`src/rtl/draw_pkg.sv`:
```
// Purpose: shared constants and types for the draw write path. This covers the
// framebuffer geometry, the pixel colour width, the source-select width, the
// arbiter state encoding and the IDs of the sources on the write bus.
// Ports: none (package).
package draw_pkg;

  localparam int COLOR_DEPTH       = 9;
  localparam int DRAW_WIDTH        = 160;
  localparam int DRAW_HEIGHT       = 120;
  localparam int DRAW_WIDTH_ADDRW  = 8;
  localparam int DRAW_HEIGHT_ADDRW = 7;
  localparam int FB_ADDRW          = 15;
  localparam int FB_SIZE           = DRAW_WIDTH * DRAW_HEIGHT;

  localparam int NUM_SOURCES      = 4;
  localparam int SOURCE_SEL_ADDRW = 2;
  localparam int TIMEOUT_CYCLES   = 1024;

  // Sources are granted in ascending ID order.
  // A later ID paints over an earlier one.
  localparam logic [SOURCE_SEL_ADDRW-1:0] SRC_STARFIELD = 2'd0;
  localparam logic [SOURCE_SEL_ADDRW-1:0] SRC_SPRITE_A  = 2'd1;
  localparam logic [SOURCE_SEL_ADDRW-1:0] SRC_SPRITE_B  = 2'd2;
  localparam logic [SOURCE_SEL_ADDRW-1:0] SRC_HUD       = 2'd3;

  typedef enum logic [2:0] {
    ST_IDLE,
    ST_CLEAR,
    ST_SELECT,
    ST_WAIT_ACTIVE,
    ST_DRAIN,
    ST_DONE
  } arb_state_e;

endpackage

```
`src/rtl/draw_write_arbiter_fb_addr_calc.sv`:
```
// Purpose: registered pixel stage. It range-checks an accepted pixel and drops
// the pixel if it is transparent or off-screen. Otherwise it emits one
// framebuffer write one cycle later at address y*DRAW_WIDTH + x.
// Ports:
//   clk, rst         clock, synchronous active-high reset
//   pix_valid        a pixel is accepted this cycle
//   pix_transparent  discard this pixel
//   pix_x, pix_y     pixel coordinates
//   pix_color        pixel colour
//   we_q             registered write strobe
//   addr_q           registered linear address (holds the last written address)
//   data_q           registered write colour (holds the last written colour)
module draw_write_arbiter_fb_addr_calc
  import draw_pkg::*;
(
  input  logic                         clk,
  input  logic                         rst,
  input  logic                         pix_valid,
  input  logic                         pix_transparent,
  input  logic [DRAW_WIDTH_ADDRW-1:0]  pix_x,
  input  logic [DRAW_HEIGHT_ADDRW-1:0] pix_y,
  input  logic [COLOR_DEPTH-1:0]       pix_color,
  output logic                         we_q,
  output logic [FB_ADDRW-1:0]          addr_q,
  output logic [COLOR_DEPTH-1:0]       data_q
);

  logic [FB_ADDRW-1:0]    y_ext;
  logic [FB_ADDRW-1:0]    row_base;
  logic                   in_range;
  logic                   we_d;
  logic [FB_ADDRW-1:0]    addr_d;
  logic [COLOR_DEPTH-1:0] data_d;

  assign y_ext = FB_ADDRW'(pix_y);

  // When the width is 160, the product 160*y is formed as (y<<7) + (y<<5).
  // This avoids a hardware multiplier.
  generate
    if (DRAW_WIDTH == 160) begin : g_shift_add
      assign row_base = (y_ext << 7) + (y_ext << 5);
    end else begin : g_mult
      assign row_base = y_ext * FB_ADDRW'(DRAW_WIDTH);
    end
  endgenerate

  always_comb begin
    in_range = (pix_x < DRAW_WIDTH_ADDRW'(DRAW_WIDTH)) &&
               (pix_y < DRAW_HEIGHT_ADDRW'(DRAW_HEIGHT));
    we_d     = pix_valid && !pix_transparent && in_range;
    addr_d   = addr_q;
    data_d   = data_q;
    if (we_d) begin
      addr_d = row_base + FB_ADDRW'(pix_x);
      data_d = pix_color;
    end
  end

  always_ff @(posedge clk) begin
    if (rst) begin
      we_q   <= 1'b0;
      addr_q <= '0;
      data_q <= '0;
    end else begin
      we_q   <= we_d;
      addr_q <= addr_d;
      data_q <= data_d;
    end
  end

endmodule

```
`src/rtl/draw_write_arbiter.sv`:
```
// Purpose: consumer of the shared draw write bus. For each frame the arbiter
// can first clear the back buffer. It then grants the bus to each source in ID
// order and forwards every opaque, on-screen pixel as a framebuffer write.
// draw_done pulses for one cycle when the frame is composed.
// Ports:
//   clk, rst              clock, synchronous active-high reset
//   frame_start           pulse that starts composing a frame (ignored while busy)
//   clear_en, clear_color run a clear pass first, using this colour
//   write_source_sel      granted source ID
//   write_awaited         arbiter is ready for the granted source's pixels
//   write_active, write_* pixel stream from the granted source
//   fb_we/fb_addr/fb_data framebuffer write port
//   busy, draw_done       status outputs
//   overrun               sticky flag: frame_start arrived while busy
//   source_timeout        sticky flags: sources skipped because they never started
module draw_write_arbiter
  import draw_pkg::*;
(
  input  logic                         clk,
  input  logic                         rst,
  input  logic                         frame_start,
  input  logic                         clear_en,
  input  logic [COLOR_DEPTH-1:0]       clear_color,
  output logic [SOURCE_SEL_ADDRW-1:0]  write_source_sel,
  output logic                         write_awaited,
  input  logic                         write_active,
  input  logic [COLOR_DEPTH-1:0]       write_color_data,
  input  logic                         write_transparent,
  input  logic [DRAW_WIDTH_ADDRW-1:0]  write_x_addr,
  input  logic [DRAW_HEIGHT_ADDRW-1:0] write_y_addr,
  output logic                         fb_we,
  output logic [FB_ADDRW-1:0]          fb_addr,
  output logic [COLOR_DEPTH-1:0]       fb_data,
  output logic                         busy,
  output logic                         draw_done,
  output logic                         overrun,
  output logic [NUM_SOURCES-1:0]       source_timeout
);

  localparam int TO_CNT_W = $clog2(TIMEOUT_CYCLES);
  localparam logic [FB_ADDRW-1:0]         CLEAR_LAST = FB_ADDRW'(FB_SIZE - 1);
  localparam logic [TO_CNT_W-1:0]         TO_LAST    = TO_CNT_W'(TIMEOUT_CYCLES - 1);
  localparam logic [SOURCE_SEL_ADDRW-1:0] SRC_LAST   = SOURCE_SEL_ADDRW'(NUM_SOURCES - 1);

  arb_state_e                  state_q, state_d;
  logic [SOURCE_SEL_ADDRW-1:0] src_q, src_d;
  logic [FB_ADDRW-1:0]         clear_cnt_q, clear_cnt_d;
  logic [TO_CNT_W-1:0]         timeout_cnt_q, timeout_cnt_d;
  logic                        overrun_q, overrun_d;
  logic [NUM_SOURCES-1:0]      source_timeout_q, source_timeout_d;
  logic                        advance;
  logic                        accept;
  logic                        pix_we;
  logic [FB_ADDRW-1:0]         pix_addr;
  logic [COLOR_DEPTH-1:0]      pix_data;

  // Pixels are only sampled while the bus is granted and awaited.
  // Outside those states the write_* inputs may float.
  assign accept = ((state_q == ST_WAIT_ACTIVE) || (state_q == ST_DRAIN)) && write_active;

  draw_write_arbiter_fb_addr_calc u_fb_addr_calc (
    .clk             (clk),
    .rst             (rst),
    .pix_valid       (accept),
    .pix_transparent (write_transparent),
    .pix_x           (write_x_addr),
    .pix_y           (write_y_addr),
    .pix_color       (write_color_data),
    .we_q            (pix_we),
    .addr_q          (pix_addr),
    .data_q          (pix_data)
  );

  always_comb begin
    state_d          = state_q;
    src_d            = src_q;
    clear_cnt_d      = clear_cnt_q;
    timeout_cnt_d    = timeout_cnt_q;
    overrun_d        = overrun_q;
    source_timeout_d = source_timeout_q;
    advance          = 1'b0;

    if (frame_start && (state_q != ST_IDLE)) begin
      overrun_d = 1'b1;
    end

    case (state_q)
      ST_IDLE: begin
        if (frame_start) begin
          overrun_d        = 1'b0;
          source_timeout_d = '0;
          src_d            = SRC_STARFIELD;
          clear_cnt_d      = '0;
          state_d          = clear_en ? ST_CLEAR : ST_SELECT;
        end
      end
      ST_CLEAR: begin
        if (clear_cnt_q == CLEAR_LAST) begin
          clear_cnt_d = '0;
          state_d     = ST_SELECT;
        end else begin
          clear_cnt_d = clear_cnt_q + FB_ADDRW'(1);
        end
      end
      ST_SELECT: begin
        timeout_cnt_d = '0;
        state_d       = ST_WAIT_ACTIVE;
      end
      ST_WAIT_ACTIVE: begin
        // The counter reaches TO_LAST in the TIMEOUT_CYCLES-th idle cycle.
        // The source is skipped at that point.
        if (write_active) begin
          state_d = ST_DRAIN;
        end else if (timeout_cnt_q == TO_LAST) begin
          source_timeout_d[src_q] = 1'b1;
          advance                 = 1'b1;
        end else begin
          timeout_cnt_d = timeout_cnt_q + TO_CNT_W'(1);
        end
      end
      ST_DRAIN: begin
        if (!write_active) begin
          advance = 1'b1;
        end
      end
      ST_DONE: begin
        state_d = ST_IDLE;
      end
      default: begin
        state_d = ST_IDLE;
      end
    endcase

    if (advance) begin
      if (src_q == SRC_LAST) begin
        state_d = ST_DONE;
      end else begin
        src_d   = src_q + SOURCE_SEL_ADDRW'(1);
        state_d = ST_SELECT;
      end
    end
  end

  always_ff @(posedge clk) begin
    if (rst) begin
      state_q          <= ST_IDLE;
      src_q            <= '0;
      clear_cnt_q      <= '0;
      timeout_cnt_q    <= '0;
      overrun_q        <= 1'b0;
      source_timeout_q <= '0;
    end else begin
      state_q          <= state_d;
      src_q            <= src_d;
      clear_cnt_q      <= clear_cnt_d;
      timeout_cnt_q    <= timeout_cnt_d;
      overrun_q        <= overrun_d;
      source_timeout_q <= source_timeout_d;
    end
  end

  // The clear pass and pixel writes never overlap.
  // The last pixel of a source lands in SELECT or DONE, never in CLEAR.
  assign fb_we   = (state_q == ST_CLEAR) || pix_we;
  assign fb_addr = (state_q == ST_CLEAR) ? clear_cnt_q : pix_addr;
  assign fb_data = (state_q == ST_CLEAR) ? clear_color : pix_data;

  assign write_source_sel = src_q;
  assign write_awaited    = (state_q == ST_WAIT_ACTIVE) || (state_q == ST_DRAIN);
  assign busy             = (state_q != ST_IDLE);
  assign draw_done        = (state_q == ST_DONE);
  assign overrun          = overrun_q;
  assign source_timeout   = source_timeout_q;

endmodule

```
`config.mk`:
```
export PLATFORM = asap7
export DESIGN_NAME = draw_write_arbiter
export DESIGN_NICKNAME = d
export VERILOG_FILES = /design/src/rtl/draw_pkg.sv /design/src/rtl/draw_write_arbiter_fb_addr_calc.sv /design/src/rtl/draw_write_arbiter.sv
export SDC_FILE = /design/constraint.sdc
export NUM_CORES = 1
export LEC_CHECK = 0
export BUFFER_PORTS_ARGS = -buffer_cell BUFx4_ASAP7_75t_R
export CAP_MARGIN = 10
export CORE_MARGIN = 2
export CORE_UTILIZATION = 52
export CORNER = TC
export DETAILED_ROUTE_END_ITERATION = 8
export PLACE_DENSITY = 0.87
export SETUP_SLACK_MARGIN = 2.0
export SYNTH_ARGS = -nofsm -noshare
export SYNTH_HDL_FRONTEND = slang
export SYNTH_SLANG_ARGS = --single-unit
```
`constraint.sdc`:
```
# times in ps, capacitances in fF
create_clock -name clk -period 370 [get_ports clk]
set_input_delay 37 -clock clk [delete_from_list [all_inputs] [get_ports clk]]
set_output_delay 37 -clock clk [all_outputs]
set_load 0.5 [all_outputs]
```
==> results of run 1 <==
timing repair:
action | 4_1_cts | 5_1_grt
pin swaps | 0 | 0
setup endpoints to repair | 8 | 14
setup buffers | 2 | 2
gates resized for setup | 1 | 1
layout make-up:
type	count	area, µm²	area share
Inverter	42	2.070	0.03100
Timing Repair Buffer	96	9.550	0.1430
Multi-Input combinational cell	321	33.90	0.5075
Sequential cell	60	17.51	0.2622
Clock buffer	14	1.458	0.02183
Clock inverter	2	0.1458	0.002183
Tap cell	74	2.158	0.03231
Yosys cell counts (all sizes together):
library cell / instances
DFFHQN: 60
NAND2: 54
INV: 42
AO21: 36
OA211: 29
OR3: 27
BUF: 25
OA21: 25
AOI21: 23
NOR2: 20
OR2: 15
OAI21: 14
AND2: 13
AND3: 11
XNOR2: 11
OR4: 10
XOR2: 6
AND4: 5
AO31: 4
FA: 3
AND5: 2
AOI211: 2
NOR3: 2
OAI22: 2
OR5: 2
AO221: 1
MAJ: 1
OA221: 1
OA222: 1
OA31: 1
flip-flops by register name (all words and copies together) (netlist names):
register and count:
u_fb_addr_calc.data_q 9, overrun 1, u_fb_addr_calc.addr_q 15, u_fb_addr_calc.we_q 1, write_source_sel 2, state_q 3, source_timeout 4, timeout_cnt_q 10
clear_cnt_q 15
per-stage QoR:
step / TNS (ps) / cell area, µm² / hold WS [ps]
floorplan: -15.93 / 55.49 / 51.30
global placement: 0 / 64.79 / 53.10
detailed placement: -3.269 / 64.79 / 53.35
CTS: 0 / 66.59 / 4.934
global route: 0 / 66.79 / 0.003483
finish: 0 / 66.79 / 7.191
final timing paths:
check	to	slack, ps	startpoint
worst max-delay path	fb_data[5]	25	state_q[1]
worst min-delay path	u_fb_addr_calc.data_q[5]	7	write_color_data[5]
worst max register to register	timeout_cnt_q[5]	46	state_q[0]
worst min register to register	timeout_cnt_q[9]	52	timeout_cnt_q[9]
layer usage:
| layer | vias to the layer above | track usage | wire, µm |
|---|---|---|---|
| M5 | 0 | 0.03602 | 73 |
| M7 | - | 0 | 0 |
| M4 | 75 | 0.02026 | 93 |
| M6 | 0 | 0 | 0 |
| M2 | 2181 | 0.1354 | 387 |
| M3 | 239 | 0.1360 | 580 |
| M1 | 1705 | - | - |
where the power goes:
part           internal, mW  total (mW)  switching, mW
Clock                0.0676       0.138         0.0704
Sequential            0.213       0.223         0.0108
Combinational         0.175       0.327          0.152
critical path: cells and delay by family, from the launching register on:
kind	cells	cell delay (ps)
AO/OA/AOI/OAI	1	25
buffers and inverters	3	85
AND/OR/NAND/NOR	2	46
flip-flops	1	75
cell families (layout without fill, tap and decap cells):
logic type | after synthesis | after routing | synth area share
compound gates | 139 | 139 | 0.2849
xor+xnor | 17 | 17 | 0.04933
fa+ha+maj | 4 | 4 | 0.01345
buf+inv | 67 | 154 | 0.07043
flops | 60 | 60 | 0.3165
simple gates | 161 | 161 | 0.2654
==> impl_metrics.env, run 1 <==
export IMPL_ys_seq_elements=60
export IMPL_grt_pass1_vias=3948
export IMPL_worstSetupEndpointType="output port"
export IMPL_pre_cts_ws_ps=-3.269
export IMPL_max_cap_violations=0
export IMPL_fin_skew_ps=6.037
export IMPL_portBuffers=73
export IMPL_powerDensity_mw_per_mm2=10310
export IMPL_core_area_um2=102.0
export IMPL_die_w_um=14.31
export IMPL_final_net_count=572
export IMPL_fillers=492
export IMPL_numCtsBuffers=9
export IMPL_final_common_cell="BUFx4"
export IMPL_die_y_um=14.31
export IMPL_tightestPinTransition_ps=92.91
export IMPL_ys_seq_area_frac=0.3165
export IMPL_dp_hpwl_um=891.3
export IMPL_die_area_um2=204.7
export IMPL_ys_warn_count=1
export IMPL_irDropWorstVdd_uv=3990
export IMPL_hold_path_cell_count=2
export IMPL_drive_above_1_share=0.4280
export IMPL_instances_no_fill=609
export IMPL_drtIter0Drc=111
export IMPL_vias=4200
export IMPL_synth_nets=490
export IMPL_syn_area_um2=55.27
export IMPL_cts_clk_slew_worst_paths_ps=33
export IMPL_worstPathMaxFanout=32
export IMPL_syn_area_per_cell_um2=0.1234
export IMPL_track_usage=0.06720
export IMPL_hold_path_class="in2reg"
export IMPL_critPathArrivalTime_ps=308
export IMPL_cp_cell_sequence="BUFx3 -> AND3x1 -> BUFx6f -> NOR2x1 -> AO21x1 -> BUFx4"
export IMPL_fin_util=0.6551
export IMPL_power_mw=0.6883
export IMPL_cts_root_to_sink_buffers=2
export IMPL_cpPeakStageDelay_ps=75
export IMPL_finalCritPeriodShare=0.9321
export IMPL_grt_overflow=0
export IMPL_finalWeightedCongestion=0.5952
export IMPL_slew_viol_final=0
export IMPL_wl_per_cell_um=1.862
export IMPL_synthTopCellsByArea="DFFHQNx1, NAND2x1, OA211x2"
export IMPL_synth_top_cell_by_area="DFFHQNx1"
export IMPL_period_minus_slack_ps=344.9
export IMPL_cts_tree="done"
export IMPL_setup_viol=0
export IMPL_start_util=0.5421
export IMPL_synth_top_cell_area_share=0.3165
export IMPL_dp_cells=589
export IMPL_h_tree_depth=3
export IMPL_drt_total_wl_um=1134
export IMPL_cts_num_sinks=60
export IMPL_boundaryPins=74
export IMPL_remaining_drc_errors=0
export IMPL_ff2ff_path_depth=8
export IMPL_rsz0062_at_grt="false"
export IMPL_worst_ep_required_time_ps=333
export IMPL_area_delta_synth_final_pct=20.84
export IMPL_grt_pass1_wl_um=1854
export IMPL_clock_fmax_mhz=2900
export IMPL_ctsHoldBuffers=0
export IMPL_ys_types=38
export IMPL_root_buffer="BUFx2"
export IMPL_outcome="finished clean"
export IMPL_fp_row_count=37
export IMPL_drt_pass1_iterations=3
export IMPL_netlist_instances=448
export IMPL_grt_max_degree=33
export IMPL_relSlewSlack=0.7097
export IMPL_startpoint_type="flop"
export IMPL_crit_slowest_cell="DFFHQNx2"
export IMPL_p_leak_nw=63.78
export IMPL_setup_ws_ps=25.14
export IMPL_clk_latency_ps=63
export IMPL_viasPerCell=6.897
export IMPL_final_cell_mix="BUFx4, DFFHQNx1, NAND2x1, INVx1, AO21x1"
export IMPL_worst_setup_path_type="reg2out"
export IMPL_antenna_cells=0
export IMPL_drtAntennaViolNets=0
export IMPL_finalHoldViolations=0
(Power assumes the default switching activity.)
==> run 2, diff against run 1 <==
CORE_UTILIZATION = 53   (was 52)
CTS_BUF_LIST = BUFx4_ASAP7_75t_R BUFx8_ASAP7_75t_R   (was not set)
PLACE_DENSITY = 0.88   (was 0.87)
==> impl_metrics.env, run 2 (synthesis gave the netlist of run 1 again) <==
export IMPL_outcome="finished clean"
export IMPL_clock_fmax_mhz=2832
export IMPL_viasPerCell=7.119
export IMPL_clk_latency_ps=62
export IMPL_hold_path_class="in2reg"
export IMPL_startpoint_type="flop"
export IMPL_dr_max_layer_used="M6"
export IMPL_p_leak_nw=63.31
export IMPL_powerDensity_mw_per_mm2=10330
export IMPL_tightestPinTransition_ps=89.70
export IMPL_drt_total_wl_um=1162
export IMPL_worst_setup_path_type="reg2out"
export IMPL_irDropWorstVdd_uv=4382
export IMPL_relSlewSlack=0.7197
export IMPL_slew_viol_final=0
export IMPL_start_util=0.5450
export IMPL_grt_overflow=0
export IMPL_post_cts_setup_buffer_count=0
export IMPL_vias=4300
export IMPL_wl_per_cell_um=1.924
export IMPL_holdWs_ps=12.96
export IMPL_antenna_cells=0
export IMPL_remaining_drc_errors=0
export IMPL_grt_max_degree=33
export IMPL_instances_no_fill=604
export IMPL_grt_pass1_vias=4033
export IMPL_route_m3_wl_um=604
export IMPL_cts_num_sinks=60
export IMPL_rsz0062_at_grt="false"
export IMPL_cts_tree="done"
export IMPL_critPathArrivalTime_ps=316
export IMPL_pre_cts_ws_ps=-2.808
export IMPL_cts_root_to_sink_buffers=2
export IMPL_finalCritPeriodShare=0.9544
export IMPL_track_usage=0.07080
export IMPL_worstSetupEndpointType="output port"
export IMPL_wl_m2_um=375
export IMPL_final_common_cell="BUFx4"
export IMPL_drive_above_1_share=0.4264
export IMPL_grt_pass1_wl_um=1867
export IMPL_drt_pass1_iterations=4
export IMPL_final_cell_mix="BUFx4, DFFHQNx1, NAND2x1, INVx1, AO21x1"
export IMPL_portBuffers=73
export IMPL_die_area_um2=202.0
export IMPL_root_buffer="BUFx4"
export IMPL_die_w_um=14.21
export IMPL_worst_ep_required_time_ps=333
export IMPL_drtIter0Drc=58
export IMPL_final_net_count=567
export IMPL_fin_skew_ps=3.842
export IMPL_core_area_um2=101.4
export IMPL_dp_hpwl_um=927.4
export IMPL_setup_ws_ps=16.88
export IMPL_drtAntennaViolNets=0
export IMPL_setup_viol=0
export IMPL_die_y_um=14.21
export IMPL_ctsHoldBuffers=0
export IMPL_fp_row_count=37
export IMPL_period_minus_slack_ps=353.1
export IMPL_boundaryPins=74
export IMPL_max_cap_violations=0
export IMPL_dp_cells=588
export IMPL_finalWeightedCongestion=0.5910
export IMPL_worstPathMaxFanout=13
export IMPL_finalHoldViolations=0
export IMPL_dr_wl_m4_um=99
export IMPL_reg_top3="clear_cnt_q (15), u_fb_addr_calc.addr_q (15), timeout_cnt_q (10)"
export IMPL_h_tree_depth=3
export IMPL_numCtsBuffers=9
export IMPL_area_delta_synth_final_pct=20.23
export IMPL_cts_clk_slew_worst_paths_ps=21
==> run 2: final timing paths <==
check                             endpoint                start  cells after the start  slack, ps
setup / recovery                fb_addr[1]           state_q[1]                      6         17
hold / removal    u_fb_addr_calc.data_q[4]  write_color_data[4]                      2         13
setup reg to reg           clear_cnt_q[13]       clear_cnt_q[3]                      5         53
hold reg to reg           timeout_cnt_q[9]     timeout_cnt_q[9]                      1         54
==> run 2: where the power goes <==
part	total (mW)	internal (mW)	switching, mW
Sequential	0.226	0.213	0.0124
Clock	0.140	0.0698	0.0701
Combinational	0.321	0.170	0.151
Total	0.687	0.453	0.233
==> run 2: area by class of cell <==
class / count / area (µm²)
repair buffers: 91 / 9.142
fillers: 511 / 34.96
flip-flops and latches: 60 / 17.53
clock inverters: 4 / 0.2770
well taps: 74 / 2.158
clock buffers: 12 / 1.371
multi-input cells: 321 / 33.91
inverters: 42 / 2.070
==> run 2: per-layer routing <==
metal  GRT usage  vias up
M2        0.1360     2285
M1             -     1695
M3        0.1486      244
M6             0        0
M4       0.02204       74
M7             0        -
M5       0.03781        2
==> run 2: critical path: stages (launching register included) <==
cell	delay, ps
DFFHQNx2	76
INVx1	18
OR3x2	55
BUFx3	40
NAND2x1	16
OA21x2	23
BUFx4	22
==> run 2: timing repair <==
action,4_1_cts,5_1_grt
pin swaps,0,0
gates resized for setup,3,2
endpoints found under the setup margin,12,10
==> run 2: stage by stage <==
step                      total power, mW    util  cell area [µm²]  TNS [ps]
after floorplan                    0.4530       -            55.49    -15.93
after global placement             0.5478  0.6380            64.71         0
after detailed placement           0.5529  0.6380            64.71    -2.808
after CTS                          0.6878  0.6548            66.41         0
after global routing               0.7087  0.6553            66.46         0
final                              0.6866  0.6553            66.46         0
==> run 3, diff against run 2 <==
CORE_ASPECT_RATIO = 0.5   (was not set)
==> impl_metrics.env, run 3 (synthesis gave the netlist of run 1 again) <==
export IMPL_reg2reg_slack_ps=56
export IMPL_dp_hpwl_um=899.8
export IMPL_ctsHoldBuffers=0
export IMPL_start_util=0.5482
export IMPL_fillers=526
export IMPL_slew_viol_final=0
export IMPL_setup_viol=0
export IMPL_grt_overflow=0
export IMPL_drtIter0Drc=112
export IMPL_final_cell_mix="BUFx4, DFFHQNx1, NAND2x1, INVx1, AO21x1"
export IMPL_p_seq_frac=0.327
export IMPL_grt_max_degree=33
export IMPL_root_buffer="BUFx4"
export IMPL_finalWeightedCongestion=0.5751
export IMPL_fin_setup_tns_ps=0
export IMPL_period_minus_slack_ps=351.9
export IMPL_final_common_cell="BUFx4"
export IMPL_numCtsBuffers=9
export IMPL_vias=4228
export IMPL_relSlewSlack=0.7046
export IMPL_powerDensity_mw_per_mm2=10330
export IMPL_outcome="finished clean"
export IMPL_remaining_drc_errors=0
export IMPL_grt_pass1_wl_um=1837
export IMPL_p_leak_nw=63.54
export IMPL_area_delta_synth_final_pct=19.15
export IMPL_track_usage=0.06705
export IMPL_drt_total_wl_um=1150
export IMPL_wl_m2_um=420
export IMPL_drt_pass1_iterations=4
export IMPL_drive_above_1_share=0.4218
export IMPL_dp_cells=568
export IMPL_clock_fmax_mhz=2841
export IMPL_hold_path_cell_count=2
export IMPL_die_y_um=11.22
export IMPL_h_tree_depth=3
export IMPL_irDropWorstVdd_uv=2858
export IMPL_rsz0062_at_grt="false"
export IMPL_worstSetupEndpointType="output port"
export IMPL_reg_top3="clear_cnt_q (15), u_fb_addr_calc.addr_q (15), timeout_cnt_q (10)"
export IMPL_antenna_cells=0
export IMPL_final_net_count=569
export IMPL_cts_num_sinks=60
export IMPL_worst_ep_required_time_ps=333
export IMPL_tightestPinTransition_ps=94.52
export IMPL_viasPerCell=7.252
export IMPL_fp_row_count=26
export IMPL_hold_path_startpoint="write_x_addr[2]"
export IMPL_grt_pass1_vias=3911
export IMPL_clk_latency_ps=62
export IMPL_dr_wl_m4_um=126
export IMPL_ff2ff_path_depth=6
export IMPL_core_area_um2=100.8
export IMPL_cts_tree="done"
export IMPL_finalCritPeriodShare=0.9512
export IMPL_wl_per_cell_um=1.973
export IMPL_drtAntennaViolNets=0
export IMPL_hold_path_class="in2reg"
export IMPL_intPower_mw=0.4501
export IMPL_holdPathEnd="u_fb_addr_calc.addr_q[2]"
export IMPL_finalHoldViolations=0
export IMPL_route_m3_wl_um=537
export IMPL_worstReg2RegStart="state_q[1]"
export IMPL_critPathArrivalTime_ps=315
export IMPL_worstPathMaxFanout=23
export IMPL_die_area_um2=206.9
export IMPL_p_clk_frac=0.200
export IMPL_switching_power_mw=0.2301
export IMPL_cts_root_to_sink_buffers=2
export IMPL_cts_clk_slew_worst_paths_ps=21
export IMPL_boundaryPins=74
export IMPL_p_comb_frac=0.473
export IMPL_p_sw_frac=0.3382
export IMPL_post_cts_setup_buffer_count=0
export IMPL_r2r_end="timeout_cnt_q[5]"
export IMPL_power_mw=0.6802
export IMPL_max_cap_violations=0
export IMPL_die_w_um=18.44
export IMPL_worst_setup_path_type="reg2out"
export IMPL_fin_skew_ps=3.965
export IMPL_instances_no_fill=583
export IMPL_startpoint_type="flop"
export IMPL_portBuffers=73
-- run 3: changes by cell type in the layout (fill, tap and decap cells not counted), sizes merged --
cell | before | now
INV | 46 | 44
BUF | 103 | 106
-- run 3: final cells by class --
type	count	area [µm²]	area share
Multi-Input combinational cell	321	33.90	0.5147
Sequential cell	60	17.50	0.2657
Timing Repair Buffer	93	9.346	0.1419
Inverter	42	2.070	0.03144
Tap cell	52	1.516	0.02302
Clock buffer	13	1.400	0.02125
Clock inverter	2	0.1312	0.001992
-- run 3: how the worst max path moves through the flow --
stage,from,endpoint,slack [ps],cells after the start
CTS,state_q[1],fb_addr[10],14,7
finish,state_q[1],fb_addr[10],18,7
global placement,write_y_addr[0],u_fb_addr_calc.addr_q[12],4,11
floorplan,write_y_addr[0],u_fb_addr_calc.addr_q[12],-16,10
global route,state_q[1],fb_addr[5],6,7
detailed placement,write_y_addr[0],u_fb_addr_calc.addr_q[12],-7,11
-- run 3: what timing repair did --
| action | CTS | global route |
|---|---|---|
| gates resized for setup | 0 | 1 |
| hold endpoints to repair | 0 | 0 |
| endpoints found under the setup margin | 0 | 3 |
-- run 3: power by group through the flow --
stage | Sequential, mW | Combinational [mW] | Clock, mW
CTS | 0.222 | 0.323 | 0.136
global route | 0.223 | 0.336 | 0.142
floorplan | 0.230 | 0.223 | 0
finish | 0.222 | 0.322 | 0.136
detailed placement | 0.230 | 0.322 | 0
global placement | 0.230 | 0.319 | 0
-- run 3: worst max-delay path, cell delays in order, from the launching register on --
cell	delay [ps]
DFFHQNx1	59
BUFx3	32
INVx1	14
OR3x1	40
BUFx4f	36
NAND2x1	19
OA21x2	24
BUFx4	23
-- run 3: metal layers --
layer | share of wire | vias to the layer above | GRT usage
M5 | 0.057 | 0 | 0.02570
M7 | 0 | - | 0
M4 | 0.11 | 81 | 0.02813
M2 | 0.37 | 2182 | 0.1432
M3 | 0.47 | 267 | 0.1297
M1 | - | 1698 | -
M6 | 0 | 0 | 0
-- run 3: metrics by stage --
| step | instance area, µm² | util | worst slack, ps | hold slack, ps |
|---|---|---|---|---|
| after CTS | 65.83 | 0.6528 | 14.15 | 12.05 |
| after floorplan | 55.49 | - | -15.93 | 51.30 |
| final | 65.86 | 0.6531 | 18.07 | 12.71 |
| after global routing | 65.86 | 0.6531 | 6.032 | 9.030 |
| after global placement | 64.30 | 0.6377 | 3.615 | 53.34 |
| after detailed placement | 64.30 | 0.6377 | -6.717 | 53.76 |
